==> config.mk <==
export PLATFORM = asap7
export DESIGN_NAME = conv_filter_sched_flat
export DESIGN_NICKNAME = d
export VERILOG_FILES = /design/src/rtl/conv_filter_sched_if.sv /design/src/rtl/conv_filter_sched.sv /design/src/flat_wrapper.sv
export SDC_FILE = /design/constraint.sdc
export NUM_CORES = 1
export LEC_CHECK = 0
export ABC_AREA = 0
export BUFFER_PORTS_ARGS = -buffer_cell BUFx2_ASAP7_75t_R
export CAP_MARGIN = 10
export CORE_ASPECT_RATIO = 1.1
export CORE_MARGIN = 1
export CORE_UTILIZATION = 61
export CORNER = WC
export CTS_CLUSTER_DIAMETER = 30
export DETAILED_ROUTE_END_ITERATION = 8
export PLACE_DENSITY = 0.87
export SETUP_SLACK_MARGIN = 20.0
export SLEW_MARGIN = 0
export SYNTH_ARGS = -nofsm -noshare
export SYNTH_HDL_FRONTEND = slang
export SYNTH_SLANG_ARGS = --single-unit
==> constraint.sdc <==
# times in ps, capacitances in fF
create_clock -name i_clk -period 871 [get_ports i_clk]
set_input_delay 43.55 -clock i_clk [delete_from_list [all_inputs] [get_ports i_clk]]
set_output_delay 43.55 -clock i_clk [all_outputs]
set_load 5 [all_outputs]
==> src/rtl/conv_filter_sched_if.sv <==
// Handshake and ROM/core bus between the sliding-window stage, the weight/bias
// ROMs, the conv core and the filter scheduler.
interface conv_filter_sched_if #(
    parameter int DATA_WIDTH        = 8,
    parameter int WADDR_WIDTH       = 9,
    parameter int FILTER_ADDR_WIDTH = 5
);
    logic                         win_valid;
    logic                         win_ready;
    logic                         win_latch;
    logic [WADDR_WIDTH-1:0]       w_addr;
    logic [DATA_WIDTH-1:0]        w_q;
    logic [FILTER_ADDR_WIDTH-1:0] b_addr;
    logic [9*DATA_WIDTH-1:0]      kw_flat;
    logic                         core_valid;
    logic [FILTER_ADDR_WIDTH-1:0] filter_idx;
    logic                         busy;
    logic                         patch_done;
    logic [15:0]                  patch_cnt;

    modport master (
        input  win_valid, w_q,
        output win_ready, win_latch, w_addr, b_addr, kw_flat,
               core_valid, filter_idx, busy, patch_done, patch_cnt
    );

    modport slave (
        output win_valid, w_q,
        input  win_ready, win_latch, w_addr, b_addr, kw_flat,
               core_valid, filter_idx, busy, patch_done, patch_cnt
    );
endinterface

==> src/rtl/conv_filter_sched.sv <==
// Filter sequencer for the time-multiplexed 3x3 conv core: per accepted window it
// streams each filter's 9 weights from the weight ROM into a tap bank and fires the core.
module conv_filter_sched #(
    parameter int DATA_WIDTH        = 8,
    parameter int NUM_FILTERS       = 32,
    parameter int TAPS              = 9,
    parameter int WADDR_WIDTH       = 9,
    parameter int FILTER_ADDR_WIDTH = (NUM_FILTERS > 1) ? $clog2(NUM_FILTERS) : 1,
    parameter int ROM_LATENCY       = 1
) (
    input  logic                    i_clk,
    input  logic                    i_rst,
    conv_filter_sched_if.master     bus
);
    typedef enum logic [1:0] {
        ST_IDLE  = 2'd0,
        ST_FETCH = 2'd1,
        ST_FIRE  = 2'd2
    } state_t;

    localparam logic [3:0] LAT_STEP   = 4'(ROM_LATENCY);
    localparam logic [3:0] ISSUE_LAST = 4'(TAPS - 1);
    localparam logic [3:0] LAST_STEP  = 4'(ROM_LATENCY + TAPS - 1);
    localparam logic [FILTER_ADDR_WIDTH-1:0] FILT_LAST = FILTER_ADDR_WIDTH'(NUM_FILTERS - 1);

    state_t                       r_state;
    state_t                       w_state_nxt;
    logic                         w_ready;
    logic                         w_accept;
    logic                         w_fire;
    logic                         w_last;
    logic [3:0]                   w_cap_idx;
    logic [3:0]                   r_step;
    logic [WADDR_WIDTH-1:0]       r_w_addr;
    logic [WADDR_WIDTH-1:0]       r_base;
    logic [FILTER_ADDR_WIDTH-1:0] r_b_addr;
    logic [FILTER_ADDR_WIDTH-1:0] r_filter_idx;
    logic [15:0]                  r_patch_cnt;
    logic [DATA_WIDTH-1:0]        r_taps [TAPS];

    // State register
    always_ff @(posedge i_clk) begin
        if (i_rst) begin
            r_state <= ST_IDLE;
        end else begin
            r_state <= w_state_nxt;
        end
    end

    // Next-state and strobe decode
    always_comb begin
        w_state_nxt = r_state;
        w_ready     = 1'b0;
        w_fire      = 1'b0;
        w_last      = 1'b0;
        case (r_state)
            ST_IDLE: begin
                w_ready = ~i_rst;
                if (bus.win_valid && !i_rst) begin
                    w_state_nxt = ST_FETCH;
                end else begin
                    w_state_nxt = ST_IDLE;
                end
            end
            ST_FETCH: begin
                if (r_step == LAST_STEP) begin
                    w_state_nxt = ST_FIRE;
                end else begin
                    w_state_nxt = ST_FETCH;
                end
            end
            ST_FIRE: begin
                w_fire = 1'b1;
                w_last = (r_filter_idx == FILT_LAST);
                if (w_last) begin
                    w_state_nxt = ST_IDLE;
                end else begin
                    w_state_nxt = ST_FETCH;
                end
            end
            default: begin
                w_state_nxt = ST_IDLE;
            end
        endcase
    end

    assign w_accept  = bus.win_valid & w_ready;
    // ROM data returning now was addressed ROM_LATENCY fetch steps ago.
    assign w_cap_idx = r_step - LAT_STEP;

    // Address issue, tap capture and filter/patch counters
    always_ff @(posedge i_clk) begin
        if (i_rst) begin
            r_step       <= 4'd0;
            r_w_addr     <= '0;
            r_base       <= '0;
            r_b_addr     <= '0;
            r_filter_idx <= '0;
            r_patch_cnt  <= 16'd0;
            for (int i = 0; i < TAPS; i++) begin
                r_taps[i] <= '0;
            end
        end else begin
            case (r_state)
                ST_IDLE: begin
                    if (w_accept) begin
                        r_step       <= 4'd0;
                        r_w_addr     <= '0;
                        r_base       <= '0;
                        r_b_addr     <= '0;
                        r_filter_idx <= '0;
                    end
                end
                ST_FETCH: begin
                    if (r_step < ISSUE_LAST) begin
                        r_w_addr <= r_w_addr + WADDR_WIDTH'(1);
                    end
                    if (r_step >= LAT_STEP) begin
                        r_taps[w_cap_idx] <= bus.w_q;
                    end
                    r_step <= r_step + 4'd1;
                end
                ST_FIRE: begin
                    r_step <= 4'd0;
                    if (w_last) begin
                        r_patch_cnt <= r_patch_cnt + 16'd1;
                    end else begin
                        r_filter_idx <= r_filter_idx + FILTER_ADDR_WIDTH'(1);
                        r_b_addr     <= r_b_addr + FILTER_ADDR_WIDTH'(1);
                        r_base       <= r_base + WADDR_WIDTH'(TAPS);
                        r_w_addr     <= r_base + WADDR_WIDTH'(TAPS);
                    end
                end
                default: begin
                    r_step <= 4'd0;
                end
            endcase
        end
    end

    for (genvar g = 0; g < TAPS; g++) begin : g_kw
        assign bus.kw_flat[g*DATA_WIDTH +: DATA_WIDTH] = r_taps[g];
    end

    assign bus.win_ready  = w_ready;
    assign bus.win_latch  = w_accept;
    assign bus.w_addr     = r_w_addr;
    assign bus.b_addr     = r_b_addr;
    assign bus.core_valid = w_fire;
    assign bus.filter_idx = r_filter_idx;
    assign bus.busy       = (r_state != ST_IDLE);
    assign bus.patch_done = w_fire & w_last;
    assign bus.patch_cnt  = r_patch_cnt;
endmodule

==> src/flat_wrapper.sv <==
// flat-port wrapper written by rule: the top's interface ports become plain ports
module conv_filter_sched_flat 
#(
    parameter int DATA_WIDTH        = 8,
    parameter int NUM_FILTERS       = 32,
    parameter int TAPS              = 9,
    parameter int WADDR_WIDTH       = 9,
    parameter int FILTER_ADDR_WIDTH = (NUM_FILTERS > 1) ? $clog2(NUM_FILTERS) : 1,
    parameter int ROM_LATENCY       = 1
)
  (i_clk, i_rst, bus_win_valid, bus_w_q, bus_win_ready, bus_win_latch, bus_w_addr, bus_b_addr, bus_kw_flat, bus_core_valid, bus_filter_idx, bus_busy, bus_patch_done, bus_patch_cnt);
  conv_filter_sched_if #(.DATA_WIDTH(DATA_WIDTH), .WADDR_WIDTH(WADDR_WIDTH), .FILTER_ADDR_WIDTH(FILTER_ADDR_WIDTH)) bus_i ();
  input  logic i_clk;
  input  logic i_rst;
  input wire logic [$bits(bus_i.win_valid)-1:0] bus_win_valid;
  input wire logic [$bits(bus_i.w_q)-1:0] bus_w_q;
  output wire logic [$bits(bus_i.win_ready)-1:0] bus_win_ready;
  output wire logic [$bits(bus_i.win_latch)-1:0] bus_win_latch;
  output wire logic [$bits(bus_i.w_addr)-1:0] bus_w_addr;
  output wire logic [$bits(bus_i.b_addr)-1:0] bus_b_addr;
  output wire logic [$bits(bus_i.kw_flat)-1:0] bus_kw_flat;
  output wire logic [$bits(bus_i.core_valid)-1:0] bus_core_valid;
  output wire logic [$bits(bus_i.filter_idx)-1:0] bus_filter_idx;
  output wire logic [$bits(bus_i.busy)-1:0] bus_busy;
  output wire logic [$bits(bus_i.patch_done)-1:0] bus_patch_done;
  output wire logic [$bits(bus_i.patch_cnt)-1:0] bus_patch_cnt;
  assign bus_i.win_valid = bus_win_valid;
  assign bus_i.w_q = bus_w_q;
  assign bus_win_ready = bus_i.win_ready;
  assign bus_win_latch = bus_i.win_latch;
  assign bus_w_addr = bus_i.w_addr;
  assign bus_b_addr = bus_i.b_addr;
  assign bus_kw_flat = bus_i.kw_flat;
  assign bus_core_valid = bus_i.core_valid;
  assign bus_filter_idx = bus_i.filter_idx;
  assign bus_busy = bus_i.busy;
  assign bus_patch_done = bus_i.patch_done;
  assign bus_patch_cnt = bus_i.patch_cnt;
  conv_filter_sched #(.DATA_WIDTH(DATA_WIDTH), .NUM_FILTERS(NUM_FILTERS), .TAPS(TAPS), .WADDR_WIDTH(WADDR_WIDTH), .FILTER_ADDR_WIDTH(FILTER_ADDR_WIDTH), .ROM_LATENCY(ROM_LATENCY)) u_core (.i_clk(i_clk), .i_rst(i_rst), .bus(bus_i));
endmodule
## After elaboration in Yosys (flattened, before gate mapping)

Memories as Yosys holds them, arrays and structs flattened.
Cells that the tools add are included.
W data, S select, Z words.

- Add/subtract/negate cells: 7
- Multiply operators: 0
- Divide/modulo/power cells: 0
- Magnitude comparators: 2
- Equal/unequal tests: 7
- Shift-type cells: 0
- Mux-type cells: 28
- Bitwise logic cells: 3
- Reductions and logical operators: 10

Operators with widths:

| operator | number |
|---|---|
| $mux W9 | 3 |
| $pmux W9 S3 | 1 |
| $pmux W5 S2 | 2 |
| $pmux W9 S2 | 1 |
| $add A16 B1 Y16 const B | 1 |
| $mux W5 | 3 |
| $mux W1 | 12 |
| $add A5 B1 Y5 const B | 2 |
| $add A9 B1 Y9 const B | 1 |
| $add A9 B4 Y9 const B | 1 |
| $mux W4 | 2 |
| $mux W8 | 1 |
| $pmux W4 S2 | 1 |
| $reduce_or A8 Y1 | 1 |
| $pmux W2 S3 | 1 |
| $eq A5 B5 Y1 const B | 1 |
| $add A4 B1 Y4 const B | 1 |
| $eq A4 B4 Y1 const B | 1 |
| $ge A4 B1 Y1 const B | 1 |
| $lt A4 B4 Y1 const B | 1 |
| $ne A2 B2 Y1 const B | 2 |
| $reduce_and A4 Y1 | 1 |
| $reduce_bool A2 Y1 | 2 |
| $sub A4 B1 Y4 const B | 1 |
| 12 further kinds | 13 |

- Register bits after elaboration: 50
- Bits in latches: 0
- RAM bits: 72
- Memory bits (read-only): 0
- Input bits: 11
- Output and inout bits: 112
- Word-level logic and storage cells: 65
- Memories: 1

Memories:

| name | words | bits a word | rd ports | clocked after Yosys merged registers in | wr ports | RTL line | text |
|---|---|---|---|---|---|---|---|
| u_core.r_taps | 9 | 8 | 9 | 0 | 9 | conv_filter_sched.sv:39 | `logic [DATA_WIDTH-1:0] r_taps [TAPS];` |

## Logic depth before layout (Yosys ltp)

- Depth after elaboration: 7
- Gate-level depth with buffers: 8
- Mapped depth without buffers: 6

## Least setup slack after synthesis

OpenSTA, ideal clock, no wires.

- Kind: reg-to-reg
- Start: register u_core.r_filter_idx[0], in the netlist u_core.bus.filter_idx[0]
- End: register u_core.r_patch_cnt[15], in the netlist u_core.bus.patch_cnt[15]
- Setup time: 29.1 ps
- Arrival: 449.1 ps
- Data required time: 841.9 ps
- Path slack: 392.8 ps
- Cell stages (with the launch flop): 6
- Path buffers: 0
- Clock period less this slack: 478.2 ps
- Cells stage by stage: DFFHQNx1 -> OR5x1 -> OR5x2 -> OR5x1 -> OAI21x1 -> AND3x2

- Word-level cells in the longest chain between the ends: 3

RTL lines:

| item | RTL line | text |
|---|---|---|
| from (decl) | conv_filter_sched.sv:37 | `logic [FILTER_ADDR_WIDTH-1:0] r_filter_idx;` |
| from (signal assigned) | conv_filter_sched.sv:128 | `r_filter_idx <= r_filter_idx + FILTER_ADDR_WIDTH'(1);` |
| $eq A5 B5 Y1 | conv_filter_sched.sv:74 | `w_last = (r_filter_idx == FILT_LAST);` |
| $mux W1 | conv_filter_sched.sv:56 | `case (r_state)` |
| $reduce_and A2 Y1 (no source line) | n/a |  |
| to (signal assigned) | conv_filter_sched.sv:126 | `r_patch_cnt <= r_patch_cnt + 16'd1;` |
| to (decl) | conv_filter_sched.sv:38 | `logic [15:0] r_patch_cnt;` |

No other way between the ends.
A chain may end at the register's enable or synchronous reset.

==> results_tabular.tex <==
\begin{tabular}{lr}
\hline
Metric & Value \\
\hline
\multicolumn{2}{l}{\textbf{Status}} \\
\quad Outcome & complete, no violations \\
\multicolumn{2}{l}{\textbf{Placed design}} \\
\quad Area after detailed placement & 91.9 um2 \\
\quad Detailed placer's ending HPWL & around 1.2 mm \\
\quad RePlAce Congestion & 0.555 \\
\quad Number of buffers added on ports & 122 \\
\quad Setup slack after placement & 256 ps \\
\multicolumn{2}{l}{\textbf{Clocking}} \\
\quad TritonCTS Buffers & 17 \\
\quad Clock insertion delay at the later pin of the skew report & 121 ps \\
\quad Post-CTS setup repair buffer count & 0 \\
\quad Post-CTS clock slew at the launch and capture registers of the worst setup and hold paths & 21 ps \\
\quad CTS tree & built \\
\quad Cts repair resizes & 0 \\
\quad CTS Root Cell & BUFx4 \\
\quad Clock Sinks & 122 \\
\quad Deepest clock path buffer count & 2 \\
\quad CTS HTree Levels & 4 \\
\multicolumn{2}{l}{\textbf{Hold path}} \\
\quad Cell count of the worst hold path & 3 \\
\quad Min-Delay Startpoint & bus\_w\_q[5] \\
\quad Min-Delay Endpoint & u\_core.r\_taps[8][5] \\
\quad Hold Path Class & primary input to flop \\
\multicolumn{2}{l}{\textbf{Die}} \\
\quad Starting density of the core & 0.623 \\
\quad Die W & 13.2 um \\
\quad Number of I/O pins & between 100 and 150 \\
\quad Die Footprint & between 150 and 200 um2 \\
\quad Row Count & 45 \\
\quad Core area & 136 um2 \\
\quad Die span in y & 14.3 um \\
\multicolumn{2}{l}{\textbf{Worst setup path}} \\
\quad Crit Reg-Reg Endpoint & u\_core.r\_taps[7][5] \\
\quad Reg-to-Reg Start & u\_core.r\_state[0] \\
\quad Setup slack of the worst register-to-register path & 251 ps \\
\quad Worst setup path category & flop to flop \\
\quad Element type at the critical path end & flop \\
\quad Crit start category & flop \\
\quad Max FO, Critical Path & 16 \\
\quad Endpoint arrival time on the critical path & around 720 ps \\
\quad Logic depth of the worst register-to-register path & 4 \\
\quad Critical path required time & approximately 970 ps \\
\multicolumn{2}{l}{\textbf{Flow run}} \\
\quad MaxCap Viol Count & 0 \\
\multicolumn{2}{l}{\textbf{Synthesis}} \\
\quad Sequential cell area fraction in the yosys report & 0.421 \\
\quad Total nets after synthesis & 681 \\
\quad Seq cells post-synth & 122 \\
\quad Async set-reset flop share out of synthesis & 0 \\
\quad Count of yosys warnings during synthesis & 1 \\
\quad Post-synth top area cell & DFFHQNx1 \\
\quad Cell area after synthesis & between 80 and 90 um2 \\
\quad Synth top area share & 0.421 \\
\quad Synthesized area per cell & 0.126 um2 \\
\quad Cell count after synthesis & 670 \\
\quad Most used DFF post-synth & DFFHQNx1 \\
\quad Leading cell types by total area after synthesis & DFFHQNx1 (42\%), OA21x2 (7.2\%), OAI21x1 (7.2\%) \\
\quad Count of unique library cells instantiated by Yosys & 35 \\
\multicolumn{2}{l}{\textbf{Cells and area}} \\
\quad Fraction of layout cells with a size suffix above 1 & 0.369 \\
\quad Number of nets in the finished design & 775 \\
\quad Number of antenna repair diodes & 0 \\
\quad Most frequent standard cell in the layout excluding fill and tap cells & BUFx2 \\
\quad Final design instance area without fill & 97.7 um2 \\
\quad Synth-to-Final Area Change & 15.5\% \\
\quad Commonest non-fill, non-tap cells in the layout & BUFx2 (136), INVx1 (123), DFFHQNx1 (122), OA21x2 (60), OAI21x1 (52) \\
\multicolumn{2}{l}{\textbf{Drt}} \\
\quad Wire length on M3 & 845 um \\
\quad DRC & 0 \\
\quad Average vias per placed instance & 7.08 \\
\quad Total routed wire length on the M2 layer & 574 um \\
\quad Number of iterations in the first detailed-routing pass & 4 \\
\quad Routed length on M4 & 207 um \\
\quad Initial detailed-routing violation count & 172 \\
\quad Total length of routed wires & 1.68 mm \\
\quad Via Count & roughly 6100 \\
\quad Mean routed wirelength per cell & 1.94 um \\
\quad Antenna Violating Nets Remaining & 0 \\
\multicolumn{2}{l}{\textbf{Pwr}} \\
\quad P\_int & 221 uW \\
\quad Fraction of power consumed by sequential logic & 0.472 \\
\quad Worst-case vdd ir drop & around 2600 uV \\
\quad Part of the power in the clock network & 0.471 \\
\quad Switching component of the power & 61.8 uW \\
\quad Cell area power density & 2910 mW/mm2 \\
\quad Overall power & 284 uW \\
\quad P\_leak & 1460 nW \\
\quad Combinational fraction of design power & 0.056 \\
\quad Fraction of power spent switching nets & 0.218 \\
\multicolumn{2}{l}{\textbf{STA}} \\
\quad RSZ-0062 raised after global routing & no \\
\quad Max transition margin & 0.231 \\
\quad Minimum clock period & 620 ps \\
\quad Final count of negative-setup-slack endpoints & 0 \\
\quad Slew of the pin with the lowest slew margin & 246 ps \\
\quad Maximum clock frequency & 1610 MHz \\
\quad Final-layout setup total negative slack & 0 ps \\
\quad Final hold violation count & 0 \\
\quad Final worst-path setup slack & between 200 and 300 ps \\
\quad Number of slew-limit violations in the final report & 0 \\
\quad Skew final & roughly 7.4 ps \\
\quad Tcrit/Tclk final & 0.712 \\
\multicolumn{2}{l}{\textbf{GRT}} \\
\quad Pin count of the biggest net entering global routing & 46 \\
\quad Via count of the first global-routing pass & 5698 \\
\quad First-pass GRT wire length & $\sim$2.7 mm \\
\quad Global Route Usage Sum & 0.109 \\
\quad Gr ovfl total & 0 \\
\hline
\end{tabular}
-- per-stage QoR --
step	std cells	utilization	hold WS (ps)
after detailed placement	823	0.676	98.1
after global routing	866	0.719	2.84
after CTS	863	0.717	2.11
final	866	0.719	7.65
after global placement	823	0.676	96.6
after floorplan	670	-	73.6
-- what timing repair did --
action	CTS	global route
hold endpoints to repair	74	5
endpoints found under the setup margin	0	0
hold buffers	9	3
-- flip-flops by register name (all words and copies together), names as in the netlist --
signal and cells:
u_core.r_base 9, u_core.r_taps 72, u_core.bus.patch_cnt 16, u_core.bus.w_addr 9, u_core.r_state 2, u_core.bus.filter_idx 5, u_core.r_step 4, u_core.bus.b_addr 5
-- critical path, cell delays in order, from the launching register on --
cell,delay [ps]
DFFHQNx1,146
INVx1,99
NAND2x1,114
OR5x1,163
OA21x2,69
-- Yosys cell counts (2+ instances only) --
cell type / instances
AND5x1: 3
AND3x1: 16
OA211x2: 18
OR3x1: 27
OR4x1: 10
AO22x1: 4
OA21x2: 60
OR5x1: 5
XNOR2x2: 10
AOI21x1: 7
NAND3x1: 3
DFFHQNx1: 122
BUFx2: 60
NAND2x1: 22
INVx1: 124
AOI211x1: 2
OR4x2: 4
OR2x2: 3
OR5x2: 2
AO32x1: 15
NOR3x1: 19
OAI21x1: 52
NOR2x1: 15
AND2x2: 17
AO21x1: 40
-- kinds of logic after synthesis --
logic type,share of synthesized area
buffers and inverters,0.118
flip-flops,0.421
XOR/XNOR,0.0229
AO/OA/AOI/OAI,0.259
AND/OR/NAND/NOR,0.179
-- routing by layer --
metal / up-vias / GRT usage / share of wire
M7: - / 0 / 0
M6: 0 / 0 / 0
M5: 0 / 0.0312 / 0.029
M4: 78 / 0.0505 / 0.12
M3: 429 / 0.221 / 0.50
M2: 3220 / 0.231 / 0.34
M1: 2408 / - / -
-- area by class of cell --
cell class | count | area, um2
multi-input cells | 362 | 39.0
fillers | 647 | 38.2
flip-flops and latches | 122 | 35.6
repair buffers | 136 | 10.0
inverters | 125 | 5.50
clock buffers | 26 | 4.55
well taps | 90 | 2.62
clock inverters | 5 | 0.365
-- how the worst max path moves through the flow --
stage                             startpoint                       end  slack (ps)  cells after the start
floorplan           u_core.bus.filter_idx[0]  u_core.bus.patch_cnt[15]         393                      5
global placement           u_core.r_state[0]       u_core.r_taps[7][5]         275                      4
detailed placement         u_core.r_state[0]       u_core.r_taps[7][1]         256                      4
CTS                        u_core.r_state[0]       u_core.r_taps[7][1]         255                      4
global route               u_core.r_state[0]       u_core.r_taps[7][7]         220                      5
finish                     u_core.r_state[0]       u_core.r_taps[7][5]         251                      4
-- power groups by stage --
stage          registers (mW)  logic [mW]  clock network [mW]
6_report                0.134      0.0160               0.134
5_1_grt                 0.134      0.0167               0.139
4_1_cts                 0.134      0.0157               0.135
3_5_place_dp            0.138      0.0152                   0
3_3_place_gp            0.138      0.0149                   0
2_1_floorplan           0.138      0.0140                   0
No activity file was read; power rests on OpenSTA's default activity.
